**src/rtl/fifo_wr_arbiter.sv**
```systemverilog
// fifo_wr_arbiter
// Shares the single write port of the async FIFO between NReq requesters.
// Round-robin arbitration with burst locking: a granted requester keeps the
// port until it signals last, drops valid, or hits MaxBurst beats. One IDLE
// cycle always separates bursts. Writes are gated by the registered full
// flag, and cycles spent stalled on full are counted (saturating).

module fifo_wr_arbiter #(
   parameter int NReq      = 4,
   parameter int DataWidth = 8,
   parameter int MaxBurst  = 4
) (
   input  logic                      clk,
   input  logic                      rst,
   input  logic [NReq-1:0]           i_valid,
   input  logic [NReq*DataWidth-1:0] i_data,
   input  logic [NReq-1:0]           i_last,
   output logic [NReq-1:0]           o_ready,
   input  logic                      i_full,
   output logic                      o_wr_en,
   output logic [DataWidth-1:0]      o_wr_data,
   output logic [NReq-1:0]           o_grant,
   output logic                      o_busy,
   output logic [15:0]               o_stall_cnt
);

   localparam int IdxW  = (NReq > 1) ? $clog2(NReq) : 1;
   localparam int BeatW = $clog2(MaxBurst) + 1;

   typedef enum logic {
      IDLE  = 1'b0,
      BURST = 1'b1
   } state_t;

   state_t            state, state_nx;
   logic [IdxW-1:0]   rr_ptr, rr_nx;
   logic [BeatW-1:0]  beat_cnt, beat_nx;
   logic [NReq-1:0]   grant, grant_nx;
   logic [15:0]       stall_cnt, stall_nx;

   logic              pick_found;
   logic [IdxW-1:0]   pick_idx;
   logic [IdxW-1:0]   cand;
   logic              accept;
   logic [DataWidth-1:0] wr_data_mux;

   // Round-robin search: first valid requester after the last granted index
   always_comb begin
      pick_found = 1'b0;
      pick_idx   = '0;
      cand       = rr_ptr;
      for (int k = 0; k < NReq; k++) begin
         cand = (cand == IdxW'(NReq - 1)) ? '0 : cand + 1'b1;
         if (!pick_found && i_valid[cand]) begin
            pick_found = 1'b1;
            pick_idx   = cand;
         end
      end
   end

   // Next-state logic: grant on IDLE, accept/stall/release while in BURST
   always_comb begin
      state_nx = state;
      rr_nx    = rr_ptr;
      beat_nx  = beat_cnt;
      grant_nx = grant;
      stall_nx = stall_cnt;
      accept   = 1'b0;
      case (state)
         IDLE: begin
            if (pick_found) begin
               state_nx           = BURST;
               rr_nx              = pick_idx;
               beat_nx            = '0;
               grant_nx           = '0;
               grant_nx[pick_idx] = 1'b1;
            end
         end
         BURST: begin
            accept = i_valid[rr_ptr] & ~i_full;
            if (!i_valid[rr_ptr]) begin
               state_nx = IDLE;
               grant_nx = '0;
               beat_nx  = '0;
            end else if (i_full) begin
               if (stall_cnt != 16'hFFFF) begin
                  stall_nx = stall_cnt + 16'd1;
               end
            end else if (i_last[rr_ptr] || (beat_cnt == BeatW'(MaxBurst - 1))) begin
               state_nx = IDLE;
               grant_nx = '0;
               beat_nx  = '0;
            end else begin
               beat_nx = beat_cnt + 1'b1;
            end
         end
         default: begin
            state_nx = IDLE;
            grant_nx = '0;
         end
      endcase
   end

   // Per-requester ready and write-data select from the granted index
   always_comb begin
      o_ready     = '0;
      wr_data_mux = '0;
      for (int k = 0; k < NReq; k++) begin
         o_ready[k] = accept && (rr_ptr == IdxW'(k));
         if (rr_ptr == IdxW'(k)) begin
            wr_data_mux = i_data[k*DataWidth +: DataWidth];
         end
      end
   end

   // State register; reset aborts any burst and restarts arbitration at req 0
   always_ff @(posedge clk or posedge rst) begin
      if (rst) begin
         state     <= IDLE;
         rr_ptr    <= IdxW'(NReq - 1);
         beat_cnt  <= '0;
         grant     <= '0;
         stall_cnt <= '0;
      end else begin
         state     <= state_nx;
         rr_ptr    <= rr_nx;
         beat_cnt  <= beat_nx;
         grant     <= grant_nx;
         stall_cnt <= stall_nx;
      end
   end

   assign o_wr_en     = accept;
   assign o_wr_data   = wr_data_mux;
   assign o_grant     = grant;
   assign o_busy      = (state == BURST);
   assign o_stall_cnt = stall_cnt;

endmodule

```
**config.mk**
```make
export PLATFORM = asap7
export DESIGN_NAME = fifo_wr_arbiter
export DESIGN_NICKNAME = d
export VERILOG_FILES = /design/src/rtl/fifo_wr_arbiter.sv
export SDC_FILE = /design/constraint.sdc
export NUM_CORES = 1
export LEC_CHECK = 0
export ABC_AREA = 1
export BUFFER_PORTS_ARGS = -buffer_cell BUFx2_ASAP7_75t_R
export CORE_MARGIN = 1
export CORE_UTILIZATION = 53
export CORNER = BC
export DETAILED_ROUTE_END_ITERATION = 7
export HOLD_SLACK_MARGIN = 15.0
export PLACE_DENSITY_LB_ADDON = 0.25
export SYNTH_ARGS = -nofsm -noshare
export SYNTH_HDL_FRONTEND = slang
export SYNTH_SLANG_ARGS = --single-unit
export TNS_END_PERCENT = 50
```
**constraint.sdc**
```tcl
# times in ps, capacitances in fF
create_clock -name clk -period 270 [get_ports clk]
set_clock_uncertainty 10 [all_clocks]
set_input_delay 13.5 -clock clk [delete_from_list [all_inputs] [get_ports clk]]
set_output_delay 13.5 -clock clk [all_outputs]
set_load 2 [all_outputs]
```
**asap7_excerpts/config.mk**
```make
# From asap7/config.mk (excerpt)
# A value set with ?= is a default, which the design's own settings replace.
export DONT_USE_CELLS          = *x1p*_ASAP7* *xp*_ASAP7*
export DONT_USE_CELLS          += SDF* ICG*
export MIN_ROUTING_LAYER       ?= M2
export MIN_CLK_ROUTING_LAYER   ?= M4
export MAX_ROUTING_LAYER       ?= M7
```
**asap7_excerpts/tech.lef**
```lef
# From asap7/lef/asap7_tech_1x_201209.lef (excerpt)
LAYER M2
  TYPE ROUTING ;
  DIRECTION HORIZONTAL ;
  WIDTH 0.018 ;
  PITCH 0.045 0.036 ;
END M2
LAYER M3
  TYPE ROUTING ;
  DIRECTION VERTICAL ;
  PITCH 0.036 ;
  WIDTH 0.018 ;
END M3
LAYER M4
  TYPE ROUTING ;
  DIRECTION HORIZONTAL ;
  PITCH 0.048 ;
  WIDTH 0.024 ;
END M4
LAYER M5
  TYPE ROUTING ;
  DIRECTION VERTICAL ;
  PITCH 0.048 ;
  WIDTH 0.024 ;
END M5
LAYER M6
  TYPE ROUTING ;
  DIRECTION HORIZONTAL ;
  PITCH 0.064 ;
  WIDTH 0.032 ;
END M6
LAYER M7
  TYPE ROUTING ;
  DIRECTION VERTICAL ;
  PITCH 0.064 ;
  WIDTH 0.032 ;
  TYPE ROUTING ;
  DIRECTION VERTICAL ;
END M7
# From asap7/lef/asap7sc7p5t_28_R_1x_220121a.lef (excerpt)
SITE asap7sc7p5t
  CLASS CORE ;
  SIZE 0.054 BY 0.270 ;
END asap7sc7p5t
```
**asap7_excerpts/setRC.tcl**
```tcl
# From asap7/setRC.tcl (excerpt)
# Resistance in kohm and capacitance in fF, per um of wire. Final timing uses extracted values instead.
set_layer_rc -layer M2 -resistance 4.62311E-02 -capacitance 1.84542E-01
set_layer_rc -layer M3 -resistance 3.63251E-02 -capacitance 1.53955E-01
set_layer_rc -layer M4 -resistance 2.03083E-02 -capacitance 1.89434E-01
set_layer_rc -layer M5 -resistance 1.93005E-02 -capacitance 1.71593E-01
set_layer_rc -layer M6 -resistance 1.18619E-02 -capacitance 1.76146E-01
set_layer_rc -layer M7 -resistance 1.25311E-02 -capacitance 1.47030E-01
set_wire_rc -signal -resistance 3.23151E-02 -capacitance 1.73323E-01
set_wire_rc -clock -resistance 5.13971E-02 -capacitance 1.44549E-01
```
**asap7_excerpts/cells.lib**
```liberty
/* An excerpt, not the whole library; the values are those that the flow read. Cells: for some kinds
   of gate, the type with the most instances after synthesis (run 1). Some cells of the worst setup
   path after layout (run 1) are included. Delay tables are given for some arcs of that path. Of an
   arc's conditions, only those that set its delay on the path are kept. Further tables are
   examples, with their first few index points only. Units and nominal conditions, the same in each
   file, are given once. Other cells, attributes and tables are omitted. */
/* asap7/lib/NLDM/asap7sc7p5t_AO_RVT_FF_nldm_211120.lib.gz */
library (asap7sc7p5t_AO_RVT_FF_nldm_211120) {
  delay_model : table_lookup;
  capacitive_load_unit (1,ff);
  leakage_power_unit : "1pW";
  time_unit : "1ps";
  voltage_unit : "1V";
  input_threshold_pct_fall : 50;
  input_threshold_pct_rise : 50;
  nom_temperature : 0;
  nom_voltage : 0.77;
  output_threshold_pct_fall : 50;
  output_threshold_pct_rise : 50;
  slew_lower_threshold_pct_fall : 10;
  slew_lower_threshold_pct_rise : 10;
  slew_upper_threshold_pct_fall : 90;
  slew_upper_threshold_pct_rise : 90;
  operating_conditions (PVT_0P77V_0C) {
    process : 1;
    temperature : 0;
    voltage : 0.77;
  }
  lu_table_template (delay_template_7x7_x1) {
    variable_1 : input_net_transition;
    variable_2 : total_output_net_capacitance;
  }
  cell (AOI21x1_ASAP7_75t_R) {
    area : 0.11664;
    pin (Y) {
      direction : output;
      function : "(!A1 * !B) + (!A2 * !B)";
      max_capacitance : 23.04;
      timing () {
        related_pin : "B";
        timing_sense : negative_unate;
        timing_type : combinational;
        when : "(A1 * !A2)";
        cell_rise (delay_template_7x7_x1) {
          index_1 ("5, 10, 20, 40, 80, 160, 320");
          index_2 ("0.36, 0.72, 1.44, 2.88, 5.76, 11.52, 23.04");
          values ( \
            "6.58224, 7.57425, 9.47029, 13.229, 20.5693, 35.1955, 64.3612", \
            "8.05003, 9.04459, 10.9626, 14.6989, 22.0752, 36.696, 65.8836", \
            "10.1169, 11.4443, 13.8547, 17.8818, 25.2913, 39.8242, 68.9943", \
            "12.9424, 14.6526, 17.8209, 23.0963, 31.6689, 46.3363, 75.462", \
            "16.785, 19.029, 23.0274, 29.9133, 41.2563, 59.0409, 88.1461", \
            "22.3696, 25.2988, 30.3598, 39.3327, 54.1722, 77.5126, 113.554", \
            "30.5717, 34.2711, 40.972, 52.4448, 71.599, 102.22, 149.492" \
          );
        }
      }
    }
    pin (A1) {
      direction : input;
      capacitance : 1.23979;
    }
    pin (A2) {
      direction : input;
      capacitance : 1.08977;
    }
    pin (B) {
      direction : input;
      capacitance : 1.24162;
    }
  }
}
/* asap7/lib/NLDM/asap7sc7p5t_INVBUF_RVT_FF_nldm_220122.lib.gz */
library (asap7sc7p5t_INVBUF_RVT_FF_nldm_211120) {
  cell (INVx1_ASAP7_75t_R) {
    area : 0.04374;
    leakage_power () {
      value : 32.6162;
    }
    pin (Y) {
      direction : output;
      function : "!A";
      max_capacitance : 46.08;
    }
    pin (A) {
      direction : input;
      capacitance : 0.683716;
    }
  }
}
/* asap7/lib/NLDM/asap7sc7p5t_SIMPLE_RVT_FF_nldm_211120.lib.gz */
library (asap7sc7p5t_SIMPLE_RVT_FF_nldm_250407) {
  lu_table_template (delay_template_7x7) {
    variable_1 : input_net_transition;
    variable_2 : total_output_net_capacitance;
  }
  cell (NAND2x1_ASAP7_75t_R) {
    area : 0.08748;
    cell_leakage_power : 73.0228;
    leakage_power () {
      value : 73.0228;
    }
    pin (Y) {
      direction : output;
      function : "(!A) + (!B)";
      max_capacitance : 46.08;
      timing () {
        related_pin : "B";
        timing_sense : negative_unate;
        timing_type : combinational;
        cell_fall (delay_template_7x7) {
          index_1 ("5, 10, 20, 40, 80, 160, 320");
          index_2 ("0.72, 1.44, 2.88, 5.76, 11.52, 23.04, 46.08");
          values ( \
            "5.07962, 6.60964, 9.56679, 15.401, 26.994, 50.1675, 96.4414", \
            "6.2146, 8.04685, 11.0664, 16.9149, 28.5445, 51.6913, 98.0291", \
            "7.52647, 9.95867, 13.8238, 19.9753, 31.6101, 54.7895, 101.113", \
            "9.01385, 12.2779, 17.3905, 25.3686, 37.7962, 60.9974, 107.375", \
            "10.4924, 14.7092, 21.5665, 32.2384, 48.427, 73.4517, 119.847", \
            "11.2839, 16.9624, 26.0131, 40.2937, 61.8858, 94.5008, 144.766", \
            "10.0819, 17.6799, 29.8127, 48.5209, 77.6413, 121.129, 186.739" \
          );
        }
      }
    }
    pin (A) {
      direction : input;
      capacitance : 1.07898;
    }
    pin (B) {
      direction : input;
      capacitance : 1.08055;
    }
  }
  cell (NOR2x1_ASAP7_75t_R) {
    area : 0.08748;
    cell_leakage_power : 45.8729;
    leakage_power () {
      value : 45.8729;
    }
    pin (Y) {
      direction : output;
      function : "(!A * !B)";
      max_capacitance : 46.08;
    }
    pin (A) {
      direction : input;
      capacitance : 1.08944;
    }
    pin (B) {
      direction : input;
      capacitance : 1.10419;
    }
  }
  cell (NOR2x2_ASAP7_75t_R) {
    area : 0.1458;
    pin (Y) {
      direction : output;
      function : "(!A * !B)";
      max_capacitance : 92.16;
      timing () {
        related_pin : "B";
        timing_sense : negative_unate;
        timing_type : combinational;
        cell_rise (delay_template_7x7) {
          index_1 ("5, 10, 20, 40, 80, 160, 320");
          index_2 ("1.44, 2.88, 5.76, 11.52, 23.04, 46.08, 92.16");
          values ( \
            "6.09016, 8.06951, 11.8775, 19.3542, 34.1921, 63.8194, 123.039", \
            "7.48035, 9.57951, 13.4041, 20.9057, 35.7729, 65.4195, 124.63", \
            "9.25752, 12.0381, 16.54, 24.08, 38.9748, 68.6449, 127.871", \
            "11.6423, 15.2468, 21.14, 30.3126, 45.4381, 75.0007, 134.34", \
            "14.76, 19.5049, 27.2185, 39.2934, 57.8292, 88.1072, 147.358", \
            "18.9692, 25.131, 35.1373, 51.0353, 75.4672, 112.901, 173.518", \
            "24.5708, 32.5985, 45.5831, 66.4232, 98.5469, 147.987, 223.113" \
          );
        }
      }
    }
    pin (A) {
      direction : input;
      capacitance : 2.10831;
    }
    pin (B) {
      direction : input;
      capacitance : 2.22658;
    }
  }
}
/* asap7/lib/NLDM/asap7sc7p5t_SEQ_RVT_FF_nldm_220123.lib */
library (asap7sc7p5t_SEQ_RVT_FF_nldm_220123) {
  power_lut_template (passive_power_template_7x1) {
    variable_1 : input_transition_time;
  }
  cell (DFFASRHQNx1_ASAP7_75t_R) {
    area : 0.37908;
    leakage_power () {
      value : 190.671;
    }
    pin (QN) {
      direction : output;
      function : "IQN";
      max_capacitance : 46.08;
    }
    pin (CLK) {
      direction : input;
      capacitance : 0.503152;
      internal_power () {
        when : "(!D * !RESETN * !SETN * !QN)";
        rise_power (passive_power_template_7x1) {
          index_1 ("5, 10");
          values ( \
            "0.3345, 0.32966" \
          );
        }
      }
    }
    pin (D) {
      direction : input;
      capacitance : 0.623429;
    }
    pin (RESETN) {
      direction : input;
      capacitance : 0.802909;
    }
    pin (SETN) {
      direction : input;
      capacitance : 1.16446;
    }
    ff (IQN,IQNN) {
      clear : "!SETN";
      clocked_on : "CLK";
      next_state : "!D";
      preset : "!RESETN";
    }
  }
}
```
== Cells and area after synthesis (run 1), for the excerpt's cell types ==
Instances and area
  NAND2x1: count 35, total area 3.062 sq um
  INVx1: count 31, total area 1.356 sq um
  DFFASRHQNx1: count 26, total area 9.856 sq um
  NOR2x1: count 23, total area 2.012 sq um
  AOI21x1: count 9, total area 1.050 sq um
  NOR2x2: count 4, total area 0.583 sq um
  other types (26): count 109, total area 13.064 sq um
  all cells: count 237, total area 30.982 sq um

== Slew, load and delay along the final worst setup path (run 1) ==
Extracted parasitics: loads include the wires, and delays are computed at the effective capacitance, not at the whole load.
Launch
  path type: reg2reg
  clock arrival at the launching flip-flop: 38.6 ps
Arc by arc
  DFFASRHQNx1: arc CLK -> QN, edges rise -> rise, wire delay to the input 0.0 ps, input slew 35.0 ps, fanout 2, load 2.40 fF, cell delay 51.5 ps
  BUFx6f: arc A -> Y, edges rise -> rise, wire delay to the input 0.1 ps, input slew 24.7 ps, fanout 5, load 7.05 fF, cell delay 18.2 ps
  BUFx3: arc A -> Y, edges rise -> rise, wire delay to the input 0.5 ps, input slew 11.3 ps, fanout 1, load 1.31 fF, cell delay 13.3 ps
  XNOR2x2: arc A -> Y, edges rise -> fall, wire delay to the input 0.2 ps, input slew 6.1 ps, fanout 4, load 5.57 fF, cell delay 30.8 ps
  AOI21x1: arc B -> Y, edges fall -> rise, wire delay to the input 0.9 ps, input slew 20.8 ps, fanout 2, load 3.87 fF, cell delay 20.4 ps
  NOR2x2: arc B -> Y, edges rise -> fall, wire delay to the input 0.7 ps, input slew 29.8 ps, fanout 4, load 7.10 fF, cell delay 19.4 ps
  NAND3x2: arc A -> Y, edges fall -> rise, wire delay to the input 0.5 ps, input slew 25.4 ps, fanout 4, load 6.44 fF, cell delay 20.8 ps
  NOR3x2: arc A -> Y, edges rise -> fall, wire delay to the input 0.7 ps, input slew 33.1 ps, fanout 7, load 9.99 fF, cell delay 24.9 ps
  NOR2x2: arc B -> Y, edges fall -> rise, wire delay to the input 1.9 ps, input slew 36.8 ps, fanout 3, load 3.69 fF, cell delay 16.2 ps
  NAND2x1: arc B -> Y, edges rise -> fall, wire delay to the input 0.2 ps, input slew 21.5 ps, fanout 1, load 1.19 fF, cell delay 9.2 ps
  NAND2x1: arc B -> Y, edges fall -> rise, wire delay to the input 0.1 ps, input slew 11.8 ps, fanout 1, load 0.82 fF, cell delay 8.5 ps
End of the path
  arrival: 277.8 ps
  data required time: 285.5 ps
  slack: 7.7 ps

==> results of run 1 <==
## worst paths after layout
| kind | from | endpoint | slack (ps) | depth (start not counted) |
|---|---|---|---|---|
| worst max-delay path | rr_ptr[0]$_DFFE_PP1P_ | beat_cnt[1]$_DFFE_PP0P_ | 8 | 10 |
| worst min-delay path | i_valid[2] | rr_ptr[1]$_DFFE_PP1P_ | 19 | 7 |
| worst max register to register | rr_ptr[0]$_DFFE_PP1P_ | beat_cnt[1]$_DFFE_PP0P_ | 8 | 10 |
| worst min register to register | beat_cnt[2]$_DFFE_PP0P_ | beat_cnt[2]$_DFFE_PP0P_ | 29 | 1 |
| max in group asynchronous | rst | o_stall_cnt[7]$_DFFE_PP0P_ | 186 | 7 |
| min in group asynchronous | rst | rr_ptr[0]$_DFFE_PP1P_ | 20 | 6 |
## worst register-to-register path, stage delays in order (launching register included)
cell and delay, ps:
DFFASRHQNx1_ASAP7_75t_R 51, BUFx6f_ASAP7_75t_R 18, BUFx3_ASAP7_75t_R 14, XNOR2x2_ASAP7_75t_R 31, AOI21x1_ASAP7_75t_R 21, NOR2x2_ASAP7_75t_R 20, NAND3x2_ASAP7_75t_R 21, NOR3x2_ASAP7_75t_R 26
NOR2x2_ASAP7_75t_R 18, NAND2x1_ASAP7_75t_R 9, NAND2x1_ASAP7_75t_R 9
## power by group through the flow
stage	clock network, µW	logic [µW]	registers (µW)
after CTS	66.3	898	226
after floorplan	0	748	213
final	65.7	912	226
after detailed placement	0	865	237
after global routing	68.3	950	229
after global placement	0	860	236
## cells by family after synthesis
| logic type | count (synthesis) | share of synthesized area [%] |
|---|---|---|
| flops | 26 | 31.8 |
| compound gates | 63 | 23.2 |
| simple gates | 95 | 31.2 |
| buf+inv | 42 | 8.42 |
| xor+xnor | 10 | 5.22 |
| other cells | 1 | 0.141 |
## flip-flops by register name, summed over array words and instances (netlist names)
signal	flops
o_busy	1
o_grant	4
beat_cnt	3
rr_ptr	2
o_stall_cnt	16
## what timing repair did
| action | CTS | global route |
|---|---|---|
| setup buffers | 2 | 3 |
| endpoints found under the setup margin | 5 | 12 |
| endpoints found under the hold margin | 18 | 0 |
| resized for setup | 2 | 1 |
| hold buffers | 10 | 0 |
| gates cloned | 0 | 0 |
| pin swaps | 1 | 4 |
## layer usage
layer | vias to the layer above | share of wire (%)
M1 | 978 | -
M2 | 1321 | 38
M3 | 158 | 45
M4 | 39 | 12
M5 | 0 | 5.2
M6 | 0 | 0
M7 | - | 0
## placed cells by master, fill, tap and decap left out, drive strengths merged
cell	count
BUF	102
NAND2	40
INV	36
NOR2	27
DFFASRHQN	26
TIEHI	26
OAI21	17
AO21	14
AND2	12
AOI21	9
XOR2	9
OA21	7
AO22	7
OA22	7
AND3	5
NAND3	5
AND4	2
NOR3	2
XNOR2	1
AOI22	1
OR2	1
OR4	1
AO221	1
## metrics by stage
stage / cells / setup WS, ps / util [%]
final: 414 / 7.72 / 70.6
after global routing: 414 / 0.343 / 70.6
after CTS: 411 / 2.60 / 70.2
after detailed placement: 396 / 11.6 / 67.9
after global placement: 396 / 15.0 / 67.9
after floorplan: 262 / 44.8 / -
## cell type report
cell class	instances	area, µm²	share of cell area (%)
clock inverter	1	0.0729	0.179
sequential	26	9.86	24.2
timing repair buffer	99	7.52	18.5
tie	26	1.14	2.80
inverter	35	1.63	4.02
multi-input combinational	168	18.6	45.7
clock buffer	3	0.219	0.538
tap	56	1.63	4.02
==> out/results.md, run 1 <==
| Stage | Parameter | This run |
|---|---|---|
| final layout | Fill cell total of the finished layout | 347 |
| final layout | Post-layout instance area | 40.7 µm² |
| cts | Cell at the root of the clock tree | BUFx2_ASAP7_75t_R |
| timing | Time the worst path needs with I/O delays and setup | 262 ps |
| route | Routed via count divided by cell count | 6.03 |
| final layout | Ratio of cells with drive above 1 in the final layout | 43.9% |
| final layout | Net count of the finished layout | 402 |
| run | Number of maximum-capacitance violations | 0 |
| global routing | Congestion Overflow GR | 0 |
| timing | Fin Hold WS | 18.5 ps |
| synthesis | Flip-flop and latch count after synthesis | 26 |
| critical path | Biggest fanout along the worst timing path | 7 |
| critical path | Combined buffer and inverter count along the critical path | 2 |
| final layout | Antenna fix cells | 0 |
| critical path | Kind of critical path | flip-flop to flip-flop |
| global routing | Overall track demand over capacity in global routing | 8.76% |
| critical path | Arrival time of the worst setup path | 278 ps |
| critical path | Critical path, cell by cell | BUFx6f, BUFx3, XNOR2x2, AOI21x1, NOR2x2, NAND3x2, NOR3x2, NOR2x2, NAND2x1, NAND2x1 |
| global routing | First-pass GRT wire length | 1.03 mm |
| cts | Clock tree from TritonCTS | done |
| cts | Total CTS buffers | 3 |
| cts | Count of clock tree sinks | 26 |
| synthesis | Proportion of register bits with asynchronous set or reset after synthesis | 100% |
| status | Run status | finished, final reports clean |
| route | M3 routed wirelength | 294 µm |
| die | Core Area | 57.6 µm² |
| critical path | Critical-path cell with the highest stage delay | DFFASRHQNx1_ASAP7_75t_R |
| synthesis | Share of the synthesized area in the top cell type | 31.8% |
| critical path | Required time of the worst setup path | 285 ps |
| critical path | Category of the worst setup path launch point | flip-flop |
| placement | Post-DP HPWL | 525 µm |
| critical path | Endpoint type of the worst setup path | flip-flop |
| die | # IOs | 77 |
| route | Detailed-route wire length | 652 µm |
| route | WL M4 | 75 µm |
| synthesis | Yosys warning count | 1 |
| placement | Placed Area | 39.1 µm² |
| final layout | Syn-to-layout area delta | 31.2% |
| route | Post-route DRC | 0 |
| timing | Final number of setup-violating endpoints | 0 |
| power and ir drop | Max VDD drop | 5.92 mV |
| route | Vias post-DR | 2496 |
| synthesis | Area of the mapped netlist | 31.0 µm² |
| global routing | Most Used Layer, Global Route | M2 |
| power and ir drop | Switching part of the total | 50.5% |
| synthesis | Synth top cells by count | NAND2x1_ASAP7_75t_R, INVx1_ASAP7_75t_R, DFFASRHQNx1_ASAP7_75t_R, NOR2x1_ASAP7_75t_R, OAI21x1_ASAP7_75t_R |
| timing | RSZ-0062 raised after global routing | false |
| route | Detailed-routing iteration count for the pre-antenna-repair pass | 4 |
| critical path | Biggest cell delay along the critical path | 51 ps |
| timing | Worst slew margin relative to its limit | 78.6% |
| power and ir drop | P_leak | 0.0224 µW |
| power and ir drop | Post-route total power | 1200 µW |
| die | Overall die area | 93.0 µm² |
| timing | Highest Clock Rate | 3810 MHz |
| global routing | M3 Usage GRT | 16.9% |
| power and ir drop | Power per Cell Area | 29600 nW/µm² |
| route | Starting DRC count in detailed routing | 33 |
| global routing | M2 Use GR | 20.1% |
| power and ir drop | Clock power frac | 5.5% |
| cts | H-Tree Depth | 1 |
| timing | Max Transition Viols Final | 0 |
| die | Horizontal extent of the die | 9.65 µm |
| synthesis | Post-synthesis average cell area | 0.131 µm² |
| timing | Total Negative Setup Slacks | 0 ps |
| route | Wire length on M2 | 247 µm |
| route | Routed Antenna Nets | 0 |
| synthesis | Most numerous cell in the Yosys netlist | NAND2x1_ASAP7_75t_R |
| global routing | Number of global-route vias before repair | 2399 |
| synthesis | Number of distinct library cell variants in the gate-level netlist after synthesis | 32 |
| timing | Final cycle utilization of the critical path | 97.1% |
| power and ir drop | Register share of total power | 18.8% |
| route | Avg WL per Cell | 1.57 µm |
| power and ir drop | Switching power | 608 µW |
| synthesis | Syn Inst Count | 237 |
| synthesis | Top FF cell, synth | DFFASRHQNx1_ASAP7_75t_R |
| die | Number of core rows | 28 |
| global routing | M4 Use GR | 2.68% |
| power and ir drop | Internal power | 595 µW |
| placement | Count of buffers inserted at the top-level ports | 76 |
| cts | Clock network latency to the later pin of the worst-skew pair | 39 ps |
| synthesis | Sequential-to-total area share from yosys stat | 31.8% |
| min path | Worst hold path type | input port to flip-flop |
| die | Starting density of the core | 53.8% |
| global routing | Largest net degree at the start of global routing | 16 |
| synthesis | Cell taking the most area after synthesis | DFFASRHQNx1_ASAP7_75t_R |
| cts | Number of buffers on the longest clock path | 2 |
| synthesis | Top cells by area, synth | DFFASRHQNx1_ASAP7_75t_R, NAND2x1_ASAP7_75t_R, NOR2x1_ASAP7_75t_R, OAI21x1_ASAP7_75t_R, INVx1_ASAP7_75t_R |
| timing | Total count of hold-check failures in the final report | 0 |
| die | Vert. Die Dim | 9.65 µm |
| power and ir drop | Combinational cell fraction of total power | 75.7% |
| cts | Clock-pin slew of the registers on the worst-case setup and hold paths | 35 ps |
| timing | Actual slew at the worst max-slew pin | 68.5 ps |
| critical path | Gate family responsible for the most delay along the worst path | simple AND/OR/NAND/NOR gates |
| placement | Global placer's final weighted congestion | 0.588 |
(Power assumes the default switching activity.)
==> inputs of run 2 (changes only) <==
Settings changed: RECOVER_POWER set to 50.
==> run 2 against run 1 <==
Against the previous run: sequential cell count did not move; critical path depth did not move; global-route usage did not move; setup slack did not move; wire length did not move; non-clock buffer count did not move; final area barely moved; maximum frequency did not move; core utilization barely moved; total power barely moved; final cell count did not move; largest power group unchanged; highest routed layer unchanged.
==> out/results.md, run 2 (synthesis results as in run 1) <==
| Stage | Parameter | This run |
|---|---|---|
| power and ir drop | Switching part of the total | 50.5% |
| route | Wire length on M2 | 247 µm |
| route | WL M4 | 75 µm |
| timing | Final number of setup-violating endpoints | 0 |
| global routing | Largest net degree at the start of global routing | 16 |
| critical path | Biggest cell delay along the critical path | 51 ps |
| power and ir drop | Combinational cell fraction of total power | 75.7% |
| route | Detailed-route wire length | 652 µm |
| critical path | Category of the worst setup path launch point | flip-flop |
| final layout | Number of flip-flops under the largest register name | 16 |
| placement | Placed Area | 39.1 µm² |
| critical path | Endpoint type of the worst setup path | flip-flop |
| cts | Clock-pin slew of the registers on the worst-case setup and hold paths | 35 ps |
| placement | Post-DP HPWL | 525 µm |
| route | Post-route DRC | 0 |
| route | Routed Antenna Nets | 0 |
| timing | Total count of hold-check failures in the final report | 0 |
| die | # IOs | 77 |
| cts | Number of buffers on the longest clock path | 2 |
| timing | Actual slew at the worst max-slew pin | 68.5 ps |
| die | Core Area | 57.6 µm² |
| run | Number of maximum-capacitance violations | 0 |
| critical path | Required time of the worst setup path | 285 ps |
| power and ir drop | Power per Cell Area | 29600 nW/µm² |
| timing | Final cycle utilization of the critical path | 97.1% |
| final layout | Net count of the finished layout | 402 |
| min path | Critical hold path startpoint | i_valid[2] |
| power and ir drop | Max VDD drop | 5.92 mV |
| global routing | Congestion Overflow GR | 0 |
| cts | Count of clock tree sinks | 26 |
| cts | H-Tree Depth | 1 |
| final layout | Syn-to-layout area delta | 31.2% |
| global routing | M3 Usage GRT | 16.9% |
| critical path | Flop-to-flop setup slack | 8 ps |
| timing | Time the worst path needs with I/O delays and setup | 262 ps |
| timing | Highest Clock Rate | 3810 MHz |
| route | Routed via count divided by cell count | 6.02 |
| timing | Worst slew margin relative to its limit | 78.6% |
| power and ir drop | Switching power | 608 µW |
| placement | Count of buffers inserted at the top-level ports | 76 |
| final layout | Most frequent standard cell in the layout excluding fill and tap cells | BUFx2_ASAP7_75t_R |
| die | Vert. Die Dim | 9.65 µm |
| critical path | R2r startpoint | rr_ptr[0]$_DFFE_PP1P_ |
| min path | Hold Path Sink | rr_ptr[1]$_DFFE_PP1P_ |
| route | Starting DRC count in detailed routing | 33 |
| power and ir drop | Clock power frac | 5.5% |
| critical path | Cell count of the worst reg-to-reg path | 10 |
| final layout | Ratio of cells with drive above 1 in the final layout | 43.9% |
| global routing | M2 Use GR | 20.1% |
| final layout | Post-layout utilization of the core | 70.6% |
| critical path | Critical-path cell with the highest stage delay | DFFASRHQNx1_ASAP7_75t_R |
| cts | Total CTS buffers | 3 |
| power and ir drop | P_leak | 0.0224 µW |
| die | Number of core rows | 28 |
| route | Avg WL per Cell | 1.57 µm |
| global routing | First-pass GRT wire length | 1.03 mm |
| die | Horizontal extent of the die | 9.65 µm |
| timing | Max Transition Viols Final | 0 |
| critical path | Biggest fanout along the worst timing path | 7 |
| cts | Clock tree from TritonCTS | done |
| cts | Cell at the root of the clock tree | BUFx2_ASAP7_75t_R |
| final layout | Post-layout instance area | 40.6 µm² |
| critical path | Kind of critical path | flip-flop to flip-flop |
| route | Vias post-DR | 2494 |
| cts | Clock network latency to the later pin of the worst-skew pair | 39 ps |
| timing | Total Negative Setup Slacks | 0 ps |
| route | Detailed-routing iteration count for the pre-antenna-repair pass | 4 |
| timing | RSZ-0062 raised after global routing | false |
| placement | Global placer's final weighted congestion | 0.588 |
| global routing | Most Used Layer, Global Route | M2 |
| final layout | Fill cell total of the finished layout | 348 |
| power and ir drop | Post-route total power | 1200 µW |
| final layout | Top library cells by usage in the layout, fill and taps aside | BUFx2_ASAP7_75t_R, NAND2x1_ASAP7_75t_R, INVx1_ASAP7_75t_R |
| critical path | Arrival time of the worst setup path | 278 ps |
| global routing | M4 Use GR | 2.68% |
| global routing | Number of global-route vias before repair | 2399 |
| critical path | Endpoint of the most critical register-to-register path | beat_cnt[1]$_DFFE_PP0P_ |
| final layout | Antenna fix cells | 0 |
| critical path | Critical path, cell by cell | BUFx6f, BUFx3, XNOR2x2, AOI21x1, NOR2x2, NAND3x2, NOR3x2, NOR2x2, NAND2x1, NAND2x1 |
| route | M3 routed wirelength | 294 µm |
| min path | Worst hold path stage count | 7 |
| global routing | Overall track demand over capacity in global routing | 8.76% |
| die | Overall die area | 93.0 µm² |
| status | Run status | finished, final reports clean |
| power and ir drop | Internal power | 595 µW |
| min path | Worst hold path type | input port to flip-flop |
| die | Starting density of the core | 53.8% |
| power and ir drop | Register share of total power | 18.8% |
==> run 2: routing by layer <==
metal	vias to the layer above	share of wire, %
M1	978	-
M2	1318	38
M3	159	45
M4	39	12
M5	0	5.2
M6	0	0
M7	-	0
==> run 2: worst max-delay path: cells and delay by family, from the launching register on <==
family	cells	cell delay [ps]
and+or+nand+nor	6	99
DFF	1	51
buffers and inverters	2	32
xor gates and xnor gates	1	31
AOI/OAI and AO/OA	1	20
==> run 2: worst max-delay path by stage <==
stage | slack (ps) | to | from
final | 8 | beat_cnt[1]$_DFFE_PP0P_ | rr_ptr[0]$_DFFE_PP1P_
after global routing | 0.3 | o_ready[2] | rr_ptr[0]$_DFFE_PP1P_
after CTS | 3 | o_ready[2] | rr_ptr[0]$_DFFE_PP1P_
after detailed placement | 12 | beat_cnt[1]$_DFFE_PP0P_ | rr_ptr[0]$_DFFE_PP1P_
after global placement | 15 | beat_cnt[1]$_DFFE_PP0P_ | rr_ptr[0]$_DFFE_PP1P_
after floorplan | 45 | o_stall_cnt[5]$_DFFE_PP0P_ | rr_ptr[0]$_DFFE_PP1P_
==> run 2: timing repair <==
action / 4_1_cts / 5_1_grt
resized for setup: 2 / 1
endpoints found under the hold margin: 18 / 0
setup buffers: 2 / 3
pin swaps: 1 / 4
setup endpoints to repair: 5 / 12
hold buffers: 10 / 0
==> run 2: final cells by class <==
type                    instances  area [µm²]  share of cell area (%)
clock buffers                   3       0.219                   0.538
clock inverters                 1      0.0729                   0.179
inverters                      35        1.63                    4.02
multi-input cells             168        18.6                    45.7
flip-flops and latches         26        9.86                    24.2
well taps                      56        1.63                    4.02
tie cells                      26        1.14                    2.80
repair buffers                 99        7.51                    18.5
==> run 2: power by group through the flow <==
stage               clock network, µW  logic [µW]  registers (µW)
detailed placement                  0         865             237
CTS                              66.3         898             226
global route                     68.3         950             229
finish                           65.7         912             226
global placement                    0         860             236
floorplan                           0         748             213
==> run 2: through the flow <==
step | setup WS, ps | hold WS (ps) | cells
4_1_cts | 2.60 | 17.0 | 411
6_report | 7.72 | 18.5 | 414
2_1_floorplan | 44.8 | 27.0 | 262
3_5_place_dp | 11.6 | 29.3 | 396
5_1_grt | 0.343 | 19.2 | 414
3_3_place_gp | 15.0 | 29.0 | 396
